<file path="config.mk">
export PLATFORM = asap7
export DESIGN_NAME = dvi_timing_gen
export DESIGN_NICKNAME = d
export VERILOG_FILES = /design/src/rtl/dvi_timing_gen.sv
export SDC_FILE = /design/constraint.sdc
export NUM_CORES = 1
export LEC_CHECK = 0
export BUFFER_PORTS_ARGS = -buffer_cell BUFx3_ASAP7_75t_R
export CAP_MARGIN = 20
export CORE_AREA = 1 1 10 10.2
export CORNER = WC
export DETAILED_ROUTE_END_ITERATION = 6
export DIE_AREA = 0 0 11 11.2
export SYNTH_ARGS = -nofsm -noshare
export SYNTH_HDL_FRONTEND = slang
export SYNTH_SLANG_ARGS = --single-unit
</file>
<file path="constraint.sdc">
# times in ps, capacitances in fF
create_clock -name clk_i -period 510 [get_ports clk_i]
set_input_delay 127.5 -clock clk_i [delete_from_list [all_inputs] [get_ports clk_i]]
set_output_delay 127.5 -clock clk_i [all_outputs]
set_load 0.5 [all_outputs]
</file>
<file path="src/rtl/dvi_timing_gen.sv">
// Video timing generator: raster counters, registered pixel-request decode and a
// PIPE_LAT-deep delay line that aligns DE/HSYNC/VSYNC with returned colour data.
module dvi_timing_gen #(
  parameter int unsigned H_ACTIVE = 640,
  parameter int unsigned H_FP     = 16,
  parameter int unsigned H_SYNC   = 96,
  parameter int unsigned H_BP     = 48,
  parameter int unsigned V_ACTIVE = 480,
  parameter int unsigned V_FP     = 10,
  parameter int unsigned V_SYNC   = 2,
  parameter int unsigned V_BP     = 33,
  parameter bit          HS_POL   = 1'b0,
  parameter bit          VS_POL   = 1'b0,
  parameter int unsigned PIPE_LAT = 2,
  parameter int unsigned X_POS_W  = 10,
  parameter int unsigned Y_POS_W  = 10
) (
  input  logic               clk_i,
  input  logic               rst_i,
  input  logic               en_i,
  output logic               req_o,
  output logic [X_POS_W-1:0] x_pos_o,
  output logic [Y_POS_W-1:0] y_pos_o,
  output logic               line_start_o,
  output logic               frame_start_o,
  output logic               de_o,
  output logic               hsync_o,
  output logic               vsync_o
);

  localparam int unsigned H_TOTAL = H_ACTIVE + H_FP + H_SYNC + H_BP;
  localparam int unsigned V_TOTAL = V_ACTIVE + V_FP + V_SYNC + V_BP;

  localparam logic [X_POS_W-1:0] H_LAST   = X_POS_W'(H_TOTAL - 1);
  localparam logic [X_POS_W-1:0] H_ACT    = X_POS_W'(H_ACTIVE);
  localparam logic [X_POS_W-1:0] HS_BEGIN = X_POS_W'(H_ACTIVE + H_FP);
  localparam logic [X_POS_W-1:0] HS_END   = X_POS_W'(H_ACTIVE + H_FP + H_SYNC - 1);

  localparam logic [Y_POS_W-1:0] V_LAST   = Y_POS_W'(V_TOTAL - 1);
  localparam logic [Y_POS_W-1:0] V_ACT    = Y_POS_W'(V_ACTIVE);
  localparam logic [Y_POS_W-1:0] VS_BEGIN = Y_POS_W'(V_ACTIVE + V_FP);
  localparam logic [Y_POS_W-1:0] VS_END   = Y_POS_W'(V_ACTIVE + V_FP + V_SYNC - 1);

  // Raster counters
  logic [X_POS_W-1:0] h_cnt_q, h_cnt_d;
  logic [Y_POS_W-1:0] v_cnt_q, v_cnt_d;

  // Stage 0 decode
  logic               req_q, req_d;
  logic [X_POS_W-1:0] x_pos_q, x_pos_d;
  logic [Y_POS_W-1:0] y_pos_q, y_pos_d;
  logic               line_start_q, line_start_d;
  logic               frame_start_q, frame_start_d;
  logic               hs_act_q, hs_act_d;
  logic               vs_act_q, vs_act_d;

  // Delay line entries hold {req, hs_act, vs_act}; all-zero is the idle state.
  logic [2:0] pipe_q [PIPE_LAT];

  always_comb begin
    h_cnt_d = h_cnt_q + 1'b1;
    v_cnt_d = v_cnt_q;
    if (h_cnt_q == H_LAST) begin
      h_cnt_d = '0;
      if (v_cnt_q == V_LAST) begin
        v_cnt_d = '0;
      end else begin
        v_cnt_d = v_cnt_q + 1'b1;
      end
    end
  end

  always_comb begin
    req_d         = (h_cnt_q < H_ACT) && (v_cnt_q < V_ACT);
    x_pos_d       = req_d ? h_cnt_q : '0;
    y_pos_d       = req_d ? v_cnt_q : '0;
    line_start_d  = (h_cnt_q == '0);
    frame_start_d = (h_cnt_q == '0) && (v_cnt_q == '0);
    hs_act_d      = (h_cnt_q >= HS_BEGIN) && (h_cnt_q <= HS_END);
    vs_act_d      = (v_cnt_q >= VS_BEGIN) && (v_cnt_q <= VS_END);
  end

  always_ff @(posedge clk_i) begin
    if (rst_i) begin
      h_cnt_q       <= '0;
      v_cnt_q       <= '0;
      req_q         <= 1'b0;
      x_pos_q       <= '0;
      y_pos_q       <= '0;
      line_start_q  <= 1'b0;
      frame_start_q <= 1'b0;
      hs_act_q      <= 1'b0;
      vs_act_q      <= 1'b0;
    end else if (en_i) begin
      h_cnt_q       <= h_cnt_d;
      v_cnt_q       <= v_cnt_d;
      req_q         <= req_d;
      x_pos_q       <= x_pos_d;
      y_pos_q       <= y_pos_d;
      line_start_q  <= line_start_d;
      frame_start_q <= frame_start_d;
      hs_act_q      <= hs_act_d;
      vs_act_q      <= vs_act_d;
    end
  end

  always_ff @(posedge clk_i) begin
    if (rst_i) begin
      for (int i = 0; i < PIPE_LAT; i++) begin
        pipe_q[i] <= '0;
      end
    end else if (en_i) begin
      pipe_q[0] <= {req_q, hs_act_q, vs_act_q};
      for (int i = 1; i < PIPE_LAT; i++) begin
        pipe_q[i] <= pipe_q[i-1];
      end
    end
  end

  assign req_o         = req_q;
  assign x_pos_o       = x_pos_q;
  assign y_pos_o       = y_pos_q;
  assign line_start_o  = line_start_q;
  assign frame_start_o = frame_start_q;
  assign de_o          = pipe_q[PIPE_LAT-1][2];
  assign hsync_o       = ~(pipe_q[PIPE_LAT-1][1] ^ HS_POL);
  assign vsync_o       = ~(pipe_q[PIPE_LAT-1][0] ^ VS_POL);

endmodule

</file>
<file path="asap7_excerpts/config.mk">
# Some lines of asap7/config.mk
# A value set with ?= is a default, which the design's own settings replace.
export DONT_USE_CELLS          = *x1p*_ASAP7* *xp*_ASAP7*
export DONT_USE_CELLS          += SDF* ICG*
export MIN_ROUTING_LAYER       ?= M2
export MIN_CLK_ROUTING_LAYER   ?= M4
export MAX_ROUTING_LAYER       ?= M7
</file>
<file path="asap7_excerpts/tech.lef">
# Some lines of asap7/lef/asap7_tech_1x_201209.lef
LAYER M2
  TYPE ROUTING ;
  DIRECTION HORIZONTAL ;
  WIDTH 0.018 ;
  PITCH 0.045 0.036 ;
END M2
LAYER M3
  TYPE ROUTING ;
  DIRECTION VERTICAL ;
  PITCH 0.036 ;
  WIDTH 0.018 ;
END M3
LAYER M4
  TYPE ROUTING ;
  DIRECTION HORIZONTAL ;
  PITCH 0.048 ;
  WIDTH 0.024 ;
END M4
LAYER M5
  TYPE ROUTING ;
  DIRECTION VERTICAL ;
  PITCH 0.048 ;
  WIDTH 0.024 ;
END M5
LAYER M6
  TYPE ROUTING ;
  DIRECTION HORIZONTAL ;
  PITCH 0.064 ;
  WIDTH 0.032 ;
END M6
LAYER M7
  TYPE ROUTING ;
  DIRECTION VERTICAL ;
  PITCH 0.064 ;
  WIDTH 0.032 ;
  TYPE ROUTING ;
  DIRECTION VERTICAL ;
END M7
# Some lines of asap7/lef/asap7sc7p5t_28_R_1x_220121a.lef
SITE asap7sc7p5t
  CLASS CORE ;
  SIZE 0.054 BY 0.270 ;
END asap7sc7p5t
</file>
<file path="asap7_excerpts/setRC.tcl">
# Some lines of asap7/setRC.tcl
# Resistance in kohm and capacitance in fF, per um of wire. Final timing uses extracted values instead.
set_layer_rc -layer M2 -resistance 4.62311E-02 -capacitance 1.84542E-01
set_layer_rc -layer M3 -resistance 3.63251E-02 -capacitance 1.53955E-01
set_layer_rc -layer M4 -resistance 2.03083E-02 -capacitance 1.89434E-01
set_layer_rc -layer M5 -resistance 1.93005E-02 -capacitance 1.71593E-01
set_layer_rc -layer M6 -resistance 1.18619E-02 -capacitance 1.76146E-01
set_layer_rc -layer M7 -resistance 1.25311E-02 -capacitance 1.47030E-01
set_wire_rc -signal -resistance 3.23151E-02 -capacitance 1.73323E-01
set_wire_rc -clock -resistance 5.13971E-02 -capacitance 1.44549E-01
</file>
<file path="asap7_excerpts/cells.lib">
/* Parts of the Liberty data used for synthesis and timing (excerpt, values as in the source). It
   holds, for a selection of cell families, the type with the most instances after synthesis of the
   first run. It also covers part of the worst setup path after synthesis of the first run. Delay
   tables are given for some arcs of that path. All files have the units and conditions of the
   first. Other cells, attributes and tables are omitted. */
/* asap7/lib/NLDM/asap7sc7p5t_INVBUF_RVT_SS_nldm_220122.lib.gz */
library (asap7sc7p5t_INVBUF_RVT_SS_nldm_211120) {
  delay_model : table_lookup;
  capacitive_load_unit (1,ff);
  leakage_power_unit : "1pW";
  time_unit : "1ps";
  voltage_unit : "1V";
  input_threshold_pct_fall : 50;
  input_threshold_pct_rise : 50;
  nom_temperature : 100;
  nom_voltage : 0.63;
  output_threshold_pct_fall : 50;
  output_threshold_pct_rise : 50;
  slew_lower_threshold_pct_fall : 10;
  slew_lower_threshold_pct_rise : 10;
  slew_upper_threshold_pct_fall : 90;
  slew_upper_threshold_pct_rise : 90;
  operating_conditions (PVT_0P63V_100C) {
    process : 1;
    temperature : 100;
    voltage : 0.63;
  }
  lu_table_template (delay_template_7x7_x1) {
    variable_1 : input_net_transition;
    variable_2 : total_output_net_capacitance;
  }
  cell (BUFx2_ASAP7_75t_R) {
    area : 0.0729;
    leakage_power () {
      value : 1885.9;
    }
    pin (Y) {
      direction : output;
      function : "A";
      timing () {
        related_pin : "A";
        timing_sense : positive_unate;
        timing_type : combinational;
        cell_fall (delay_template_7x7_x1) {
          index_1 ("5, 10, 20, 40, 80, 160, 320");
          index_2 ("1.44, 2.88, 5.76, 11.52, 23.04, 46.08, 92.16");
          values ( \
            "27.6902, 32.3373, 40.2369, 54.6986, 82.7959, 138.678, 250.223", \
            "29.3422, 33.9744, 41.8852, 56.3616, 84.4575, 140.361, 251.908", \
            "32.9584, 37.607, 45.5072, 60.0092, 88.1342, 144.035, 255.588", \
            "39.9892, 44.6455, 52.5143, 66.8659, 94.9252, 150.788, 262.339", \
            "51.0861, 56.051, 64.2226, 78.8034, 106.827, 162.144, 273.686", \
            "65.5947, 71.0918, 79.6918, 94.6481, 122.853, 178.479, 288.892", \
            "84.2326, 90.3932, 99.7744, 115.247, 143.56, 199.475, 310.949" \
          );
        }
      }
    }
    pin (A) {
      direction : input;
      capacitance : 0.5065;
    }
  }
  cell (INVx1_ASAP7_75t_R) {
    area : 0.04374;
    leakage_power () {
      value : 707.158;
    }
    pin (Y) {
      direction : output;
      function : "!A";
      timing () {
        related_pin : "A";
        timing_sense : negative_unate;
        timing_type : combinational;
        cell_rise (delay_template_7x7_x1) {
          index_1 ("5, 10, 20, 40, 80, 160, 320");
          index_2 ("0.72, 1.44, 2.88, 5.76, 11.52, 23.04, 46.08");
          values ( \
            "9.93603, 14.6233, 23.8787, 42.3144, 79.1168, 152.711, 299.817", \
            "11.7055, 16.4251, 25.6911, 44.1006, 80.8881, 154.471, 301.598", \
            "15.21, 20.0288, 29.3156, 47.7034, 84.4857, 158.116, 305.027", \
            "20.1677, 26.8262, 36.9058, 55.3468, 92.0173, 165.379, 312.396", \
            "26.7299, 36.0015, 49.924, 70.5385, 107.323, 180.453, 327.172", \
            "35.0102, 47.861, 67.3146, 96.2208, 137.845, 211.234, 357.597", \
            "45.5214, 63.2034, 89.6068, 130.32, 188.379, 272.288, 419.513" \
          );
        }
      }
    }
    pin (A) {
      direction : input;
      capacitance : 0.578766;
    }
  }
}
/* asap7/lib/NLDM/asap7sc7p5t_SEQ_RVT_SS_nldm_220123.lib */
library (asap7sc7p5t_SEQ_RVT_SS_nldm_220123) {
  cell (DFFHQNx1_ASAP7_75t_R) {
    area : 0.2916;
    leakage_power () {
      value : 3148.24;
    }
    pin (QN) {
      direction : output;
      function : "IQN";
    }
    pin (CLK) {
      direction : input;
      capacitance : 0.446638;
    }
    pin (D) {
      direction : input;
      capacitance : 0.524726;
    }
    ff (IQN,IQNN) {
      clocked_on : "CLK";
      next_state : "!D";
    }
  }
}
/* asap7/lib/NLDM/asap7sc7p5t_SIMPLE_RVT_SS_nldm_211120.lib.gz */
library (asap7sc7p5t_SIMPLE_RVT_SS_nldm_211120) {
  lu_table_template (delay_template_7x7_x1) {
    variable_1 : input_net_transition;
    variable_2 : total_output_net_capacitance;
  }
  cell (AND3x1_ASAP7_75t_R) {
    area : 0.08748;
    leakage_power () {
      value : 1507.8;
    }
    pin (Y) {
      direction : output;
      function : "(A * B * C)";
    }
    pin (A) {
      direction : input;
      capacitance : 0.548668;
    }
    pin (B) {
      direction : input;
      capacitance : 0.511133;
    }
    pin (C) {
      direction : input;
      capacitance : 0.510343;
    }
  }
  cell (AND4x1_ASAP7_75t_R) {
    area : 0.10206;
    pin (Y) {
      direction : output;
      function : "(A * B * C * D)";
      timing () {
        related_pin : "C";
        timing_sense : positive_unate;
        timing_type : combinational;
        cell_rise (delay_template_7x7_x1) {
          index_1 ("5, 10, 20, 40, 80, 160, 320");
          index_2 ("0.72, 1.44, 2.88, 5.76, 11.52, 23.04, 46.08");
          values ( \
            "42.6925, 49.1964, 60.2025, 79.7712, 117.068, 190.849, 338.085", \
            "43.8731, 50.4085, 61.403, 80.9783, 118.27, 192.053, 339.292", \
            "45.9436, 52.4657, 63.4462, 83.0144, 120.322, 194.108, 341.348", \
            "49.8562, 56.3401, 67.2773, 86.8373, 124.142, 197.926, 345.17", \
            "56.5809, 63.245, 74.4758, 94.2059, 131.554, 205.337, 352.605", \
            "67.1989, 74.1178, 85.4863, 105.533, 143.366, 217.299, 364.518", \
            "83.2477, 90.7272, 102.639, 123.149, 161.103, 235.43, 382.97" \
          );
        }
      }
    }
    pin (A) {
      direction : input;
      capacitance : 0.553061;
    }
    pin (B) {
      direction : input;
      capacitance : 0.510941;
    }
    pin (C) {
      direction : input;
      capacitance : 0.507309;
    }
    pin (D) {
      direction : input;
      capacitance : 0.526481;
    }
  }
}
</file>
# Cells and area after synthesis of the first run, for the excerpt's cell types
synth_cells_by_type:
  columns: ["cell", "count", "area_um2"]
  rows:
  - ["DFFHQNx1", 50, 14.580]
  - ["INVx1", 40, 1.750]
  - ["BUFx2", 38, 2.770]
  - ["AND3x1", 17, 1.487]
  - ["AND4x1", 7, 0.714]
  - ["types not in the excerpt (24)", 125, 14.288]
  - ["total", 277, 35.590]

# Cell delays on the worst setup path before layout of the first run
# No wires, ideal clock.
synth_launch:
  path_kind: "input-to-reg"
  input_arrival_ps: 127.5
synth_path_arcs:
  columns: ["cell", "pins", "edge_in_out", "in_slew_ps", "output_load_fF", "cell_delay_ps"]
  rows:
  - ["BUFx2", "A -> Y", "fall -> fall", 0.0, 6.38, 40.1]
  - ["INVx1", "A -> Y", "fall -> rise", 38.5, 3.95, 43.1]
  - ["AND4x1", "C -> Y", "rise -> rise", 62.9, 1.86, 63.5]
  - ["BUFx2", "A -> Y", "rise -> rise", 39.5, 3.86, 45.1]
  - ["AO32x1", "B1 -> Y", "rise -> rise", 33.6, 0.51, 40.2]
  - ["BUFx2", "A -> Y", "rise -> rise", 19.0, 0.52, 26.2]
synth_path_end:
  arrival_time_ps: 385.9
  required_ps: 482.4
  setup_slack_ps: 96.6

==> results of run 1 <==
cell usage after synthesis, drive strengths merged, types with 4 or more instances:
master	instances	share of area
OR3	7	0.017
AO32	13	0.043
NOR2	11	0.027
OA211	7	0.023
AO21	8	0.020
NAND2	10	0.025
OR5	4	0.013
AND5	6	0.020
AND3	17	0.042
AND2	7	0.017
OA21	7	0.020
BUF	41	0.093
OAI22	10	0.041
AND4	7	0.020
OR4	8	0.023
OAI21	7	0.023
DFFHQN	50	0.41
INV	40	0.049
layer usage:
metal,routed length [um],vias to the layer above,share of wire,track usage
M7,0,-,0,0
M4,59,19,0.095,0.0253
M1,-,947,-,-
M5,13,0,0.021,0.0179
M3,275,112,0.44,0.115
M2,268,1275,0.43,0.146
M6,0,0,0,0
cell families (layout without fill, tap and decap cells):
| group | after synthesis | after routing |
|---|---|---|
| compound gates | 58 | 58 |
| xor+xnor | 3 | 3 |
| buf+inv | 81 | 85 |
| flops | 50 | 50 |
| other cells | 1 | 1 |
| simple gates | 84 | 84 |
registers in the layout (all words and copies together), names as in the netlist:
register,count
hs_act_q,1
h_cnt_q,10
line_start_o,1
pipe_q,6
frame_start_o,1
v_cnt_q,10
y_pos_o,9
req_o,1
x_pos_o,10
vs_act_q,1
layout make-up:
type                    count  area (um^2)
clock buffers               7        0.773
clock inverters             1       0.0729
fillers                   405         41.7
inverters                  40         1.75
multi-input cells         145         15.9
flip-flops and latches     50         14.6
well taps                  66         1.92
tie cells                   1       0.0437
repair buffers             37         3.18
how the worst max path moves through the flow:
stage | cells after the start | end | startpoint
after floorplan | 6 | req_o | rst_i
after global placement | 6 | v_cnt_q[4] | en_i
after detailed placement | 6 | v_cnt_q[4] | en_i
after CTS | 4 | v_cnt_q[8] | h_cnt_q[9]
after global routing | 4 | v_cnt_q[6] | h_cnt_q[9]
final | 4 | v_cnt_q[7] | h_cnt_q[9]
stage by stage:
step	hold slack (ps)	util	instances	worst slack, ps
global placement	77.2	0.468	339	64.1
floorplan	74.4	-	277	96.6
finish	55.7	0.478	347	86.0
detailed placement	77.7	0.468	339	61.8
CTS	51.7	0.478	347	89.2
global route	49.3	0.478	347	72.9
power by group:
part	total, mW	leakage (nW)	internal, mW	switching, mW
clock network	0.0502	14.3	0.0216	0.0286
logic	0.0112	346	0.00530	0.00554
registers	0.0944	128	0.0929	0.00134
==> flow_summary_export.csv, run 1 <==
group,metric,value,unit
setup_path,critPathBufInv,0,
clock_tree,hold_buffers,0,
clock_tree,htreeDepth,2,
floorplanning,dieArea,123,um^2
logic_synthesis,synth_comb_area_leader,"simple AND/OR/NAND/NOR gates",
detailed_routing,wl,618,um
cells_and_area,layout_common_cells,"DFFHQNx1, INVx1, BUFx3",
sta,fin_skew,10.1,ps
setup_path,reg2reg_depth,4,
floorplanning,dieWidth,11,um
logic_synthesis,yosysUniqueCellTypes,29,
hold_path,hold_end,"h_cnt_q[8]",
setup_path,timing.rr.end,"v_cnt_q[7]",
clock_tree,cts_buffers,5,
global_route,overflow,0,
sta,rsz0062_at_grt,"false",
clock_tree,path_clk_slew,73,ps
sta,fin_crit_sh,0.831,
logic_synthesis,ys_ff_latch,50,
clock_tree,insertion_delay,86,ps
cells_and_area,nNetsFinal,283,
detailed_routing,first_pass_iters,4,
logic_synthesis,ys_seq_area_frac,0.410,
place,placed_area,37.4,um^2
setup_path,crit_top_cell,"AND5x1",
hold_path,hp-start,"rst_i",
setup_path,crit_type,"reg2reg",
cells_and_area,antenna_cells,0,
cells_and_area,finalInstanceArea,38.2,um^2
setup_path,crit_path_end_kind,"flop",
detailed_routing,vias,2353,
logic_synthesis,synth_nets,280,
hold_path,whs_path_depth,2,
clock_tree,ctsResizeCount,0,
place,dp_hpwl,453,um
setup_path,crit_fanout,8,
sta,finalSetupTns,0,ps
global_route,grt_pass1_vias,2130,
detailed_routing,drt_iter0_drc,59,
place,gp_congestion,0.533,
global_route,grt_pass1_wl,992,um
place,port_buffers,27,
floorplanning,ios,29,
logic_synthesis,yosys.area_share.adder,0,
logic_synthesis,synthXorXnorAreaFrac,0.0135,
logic_synthesis,yosys_most_used_dff,"DFFHQNx1",
setup_path,cp_slowest_cell,"DFFHQNx1",
detailed_routing,via_per_inst,6.78,
cells_and_area,final_common_cell,"DFFHQNx1",
power_and_ir_drop,vdd_drop_max,1220,uV
setup_path,required,575,ps
sta,finalCriticalPeriod,424,ps
clock_tree,clock-sinks,50,
logic_synthesis,netlist_area,35.6,um^2
global_route,grt_max_degree,20,
setup_path,cp_top_family,"simple AND/OR/NAND/NOR gates",
clock_tree,postCtsSetupBuffers,0,
setup_path,cp_slowest_stage_delay,132,ps
sta,relSlewSlack,0.400,
logic_synthesis,synth_compound_area_frac,0.204,
power_and_ir_drop,power.density,4080,nW/um^2
setup_path,rrSetupSlack,86,ps
detailed_routing,drc_errors,0,
sta,worstMarginPinSlew,192,ps
setup_path,critPathLaunchType,"flop",
floorplanning,start_util,0.446,
logic_synthesis,synth-simple-area-share,0.229,
floorplanning,die_h,11.2,um
cells_and_area,drive_above_1_share,0.274,
sta,hold_violations,0,
detailed_routing,ant_nets,0,
logic_synthesis,ys.warnings.count,1,
clock_tree,ctsRootBufferMaster,"BUFx2",
status,status,"finished clean",
clock_tree,clockBufferDepth,2,
floorplanning,core_area,79.9,um^2
clock_tree,cts_tree,"done",
logic_synthesis,ys_async_sr_fraction,0,
floorplanning,rows,33,
sta,setup_viol_count_final,0,
setup_path,cp_cell_sequence,"NOR2x1, AND5x1, AND5x1, AO21x1",
hold_path,worstHoldPathType,"in2reg",
logic_synthesis,postSynthAreaPerCell,0.128,um^2
setup_path,r2r-start,"h_cnt_q[9]",
power_and_ir_drop,design_power_total,0.156,mW
global_route,grt_use_total,0.0623,
run,maxCapViolations,0,
sta,drv_slew,0,
detailed_routing,routedWlPerCell,1.78,um
power_and_ir_drop,p_leak,488,nW
setup_path,crit_arrival,489,ps
cells_and_area,syn_to_final_growth,7.37,%
sta,fmax,2.36,GHz
logic_synthesis,syn_inst,277,
No activity file was read; power rests on OpenSTA's default activity.
==> inputs of run 2 (changes only) <==
==> constraint.sdc (replaced) <==
# times in ps, capacitances in fF
create_clock -name clk_i -period 408 [get_ports clk_i]
set_input_delay 102 -clock clk_i [delete_from_list [all_inputs] [get_ports clk_i]]
set_output_delay 102 -clock clk_i [all_outputs]
set_load 0.5 [all_outputs]
==> run 2 against run 1 <==
Critical path depth increased by 1. Clock power up 20%. Power increased by 24%. Sequential cell count unchanged. Via count is 0.42% higher. Largest cell class unchanged. Cell area grew 3.1%. Clock-buffer cell count unchanged.
==> flow_summary_export.csv, run 2 (same netlist as run 1, synthesis figures left out) <==
group,metric,value,unit
global_route,grt_use_total,0.0624,
clock_tree,cts_buffers,5,
setup_path,crit_fanout,20,
cells_and_area,nNetsFinal,298,
sta,fin_skew,10.3,ps
floorplanning,core_area,79.9,um^2
setup_path,critPathBufInv,1,
floorplanning,dieWidth,11,um
setup_path,required,471,ps
cells_and_area,antenna_cells,0,
sta,worstMarginPinSlew,153,ps
floorplanning,start_util,0.446,
detailed_routing,ant_nets,0,
status,status,"finished clean",
global_route,grt_max_degree,21,
hold_path,worstHoldPathType,"in2reg",
setup_path,crit_path_end_kind,"flop",
detailed_routing,vias,2363,
floorplanning,rows,33,
floorplanning,ios,29,
clock_tree,cts_tree,"done",
setup_path,critPathLaunchType,"flop",
sta,setup_viol_count_final,0,
detailed_routing,drc_errors,0,
cells_and_area,syn_to_final_growth,10.7,%
sta,rsz0062_at_grt,"false",
sta,setup_ws,24.5,ps
power_and_ir_drop,p_leak,518,nW
hold_path,whs_path_depth,3,
cells_and_area,layout_common_cells,"DFFHQNx1, INVx1, BUFx3",
detailed_routing,wl,608,um
place,gp_congestion,0.550,
setup_path,cp_cell_sequence,"OR3x1, OR4x1, BUFx6f, OR4x1, AOI21x1",
setup_path,cp_slowest_cell,"DFFHQNx1",
sta,drv_slew,0,
clock_tree,insertion_delay,85,ps
hold_path,hp-start,"rst_i",
setup_path,cp_top_family,"simple AND/OR/NAND/NOR gates",
global_route,grt_pass1_wl,1.01,mm
detailed_routing,first_pass_iters,3,
cells_and_area,final_common_cell,"DFFHQNx1",
setup_path,r2r-start,"h_cnt_q[2]",
clock_tree,clockBufferDepth,2,
sta,relSlewSlack,0.521,
setup_path,reg2reg_depth,5,
place,port_buffers,27,
sta,fin_crit_sh,0.940,
hold_path,hold_end,"h_cnt_q[8]",
setup_path,crit_arrival,446,ps
cells_and_area,drive_above_1_share,0.308,
global_route,overflow,0,
setup_path,cp_slowest_stage_delay,114,ps
detailed_routing,m2_length,272,um
clock_tree,ctsRootBufferMaster,"BUFx2",
setup_path,worstSetupStartpoint,"h_cnt_q[2]",
clock_tree,clock-sinks,50,
detailed_routing,m3WireLength,276,um
floorplanning,dieArea,123,um^2
clock_tree,ctsResizeCount,0,
global_route,grt_pass1_vias,2195,
sta,finalSetupTns,0,ps
sta,hold_violations,0,
setup_path,crit_type,"reg2reg",
clock_tree,path_clk_slew,66,ps
setup_path,crit_top_cell,"OR4x1",
place,dp_hpwl,463,um
setup_path,timing.rr.end,"h_cnt_q[8]",
clock_tree,postCtsSetupBuffers,0,
sta,finalCriticalPeriod,384,ps
detailed_routing,drt_iter0_drc,57,
sta,fmax,2.61,GHz
clock_tree,hold_buffers,0,
place,post-place-ws,34.7,ps
run,maxCapViolations,0,
clock_tree,htreeDepth,2,
floorplanning,die_h,11.2,um
setup_path,rrSetupSlack,24,ps
cells_and_area,fillers,421,
power_and_ir_drop,power.density,4890,nW/um^2
power_and_ir_drop,vdd_drop_max,1690,uV
detailed_routing,via_per_inst,6.55,
detailed_routing,routedWlPerCell,1.68,um
detailed_routing,route.m4.wl,48,um
[run 2: cell count changes in the layout (fill, tap and decap cells not counted), sizes merged]
cell,delta
INV,-1
BUF,+15
[run 2: metal layers]
layer	track usage	up-vias	share of wire
M4	0.0218	14	0.079
M7	0	-	0
M5	0.0137	0	0.020
M2	0.153	1280	0.45
M1	-	976	-
M3	0.116	93	0.45
M6	0	0	0
[run 2: how the worst max path moves through the flow]
stage                     slack [ps]         end  depth (start not counted)
after global routing              14  v_cnt_q[4]                          4
after global placement            35  v_cnt_q[4]                          4
after CTS                         27  h_cnt_q[8]                          5
final                             24  h_cnt_q[8]                          5
after detailed placement          35  v_cnt_q[6]                          6
after floorplan                   11  h_cnt_q[8]                          6
[run 2: worst register-to-register path: stages (launching register included)]
cell      delay [ps]
DFFHQNx1         114
OR3x1             54
OR4x1             64
BUFx6f            42
OR4x1             70
AOI21x1           19
[run 2: power by group]
group	internal, mW	switching [mW]
Clock	0.0261	0.0342
Sequential	0.116	0.00112
Combinational	0.00708	0.00763
Total	0.149	0.0430
[run 2: metrics by stage]
stage                     hold slack [ps]  area, um^2   util  power, mW  cells
after detailed placement             77.2        38.6  0.483      0.137    354
after global routing                 57.4        39.4  0.493      0.198    361
after CTS                            61.3        39.4  0.493      0.194    361
after global placement               76.7        38.6  0.483      0.137    354
final                                62.5        39.4  0.493      0.193    361
after floorplan                      74.4        35.6      -      0.135    277
[run 2: layout make-up]
type                    instances  area [um^2]  share of cell area
repair buffers                 52         4.42               0.112
tie cells                       1       0.0437             0.00111
well taps                      66         1.92              0.0489
inverters                      40         1.75              0.0444
clock buffers                   7        0.773              0.0196
multi-input cells             145         15.9               0.404
flip-flops and latches         50         14.6               0.370
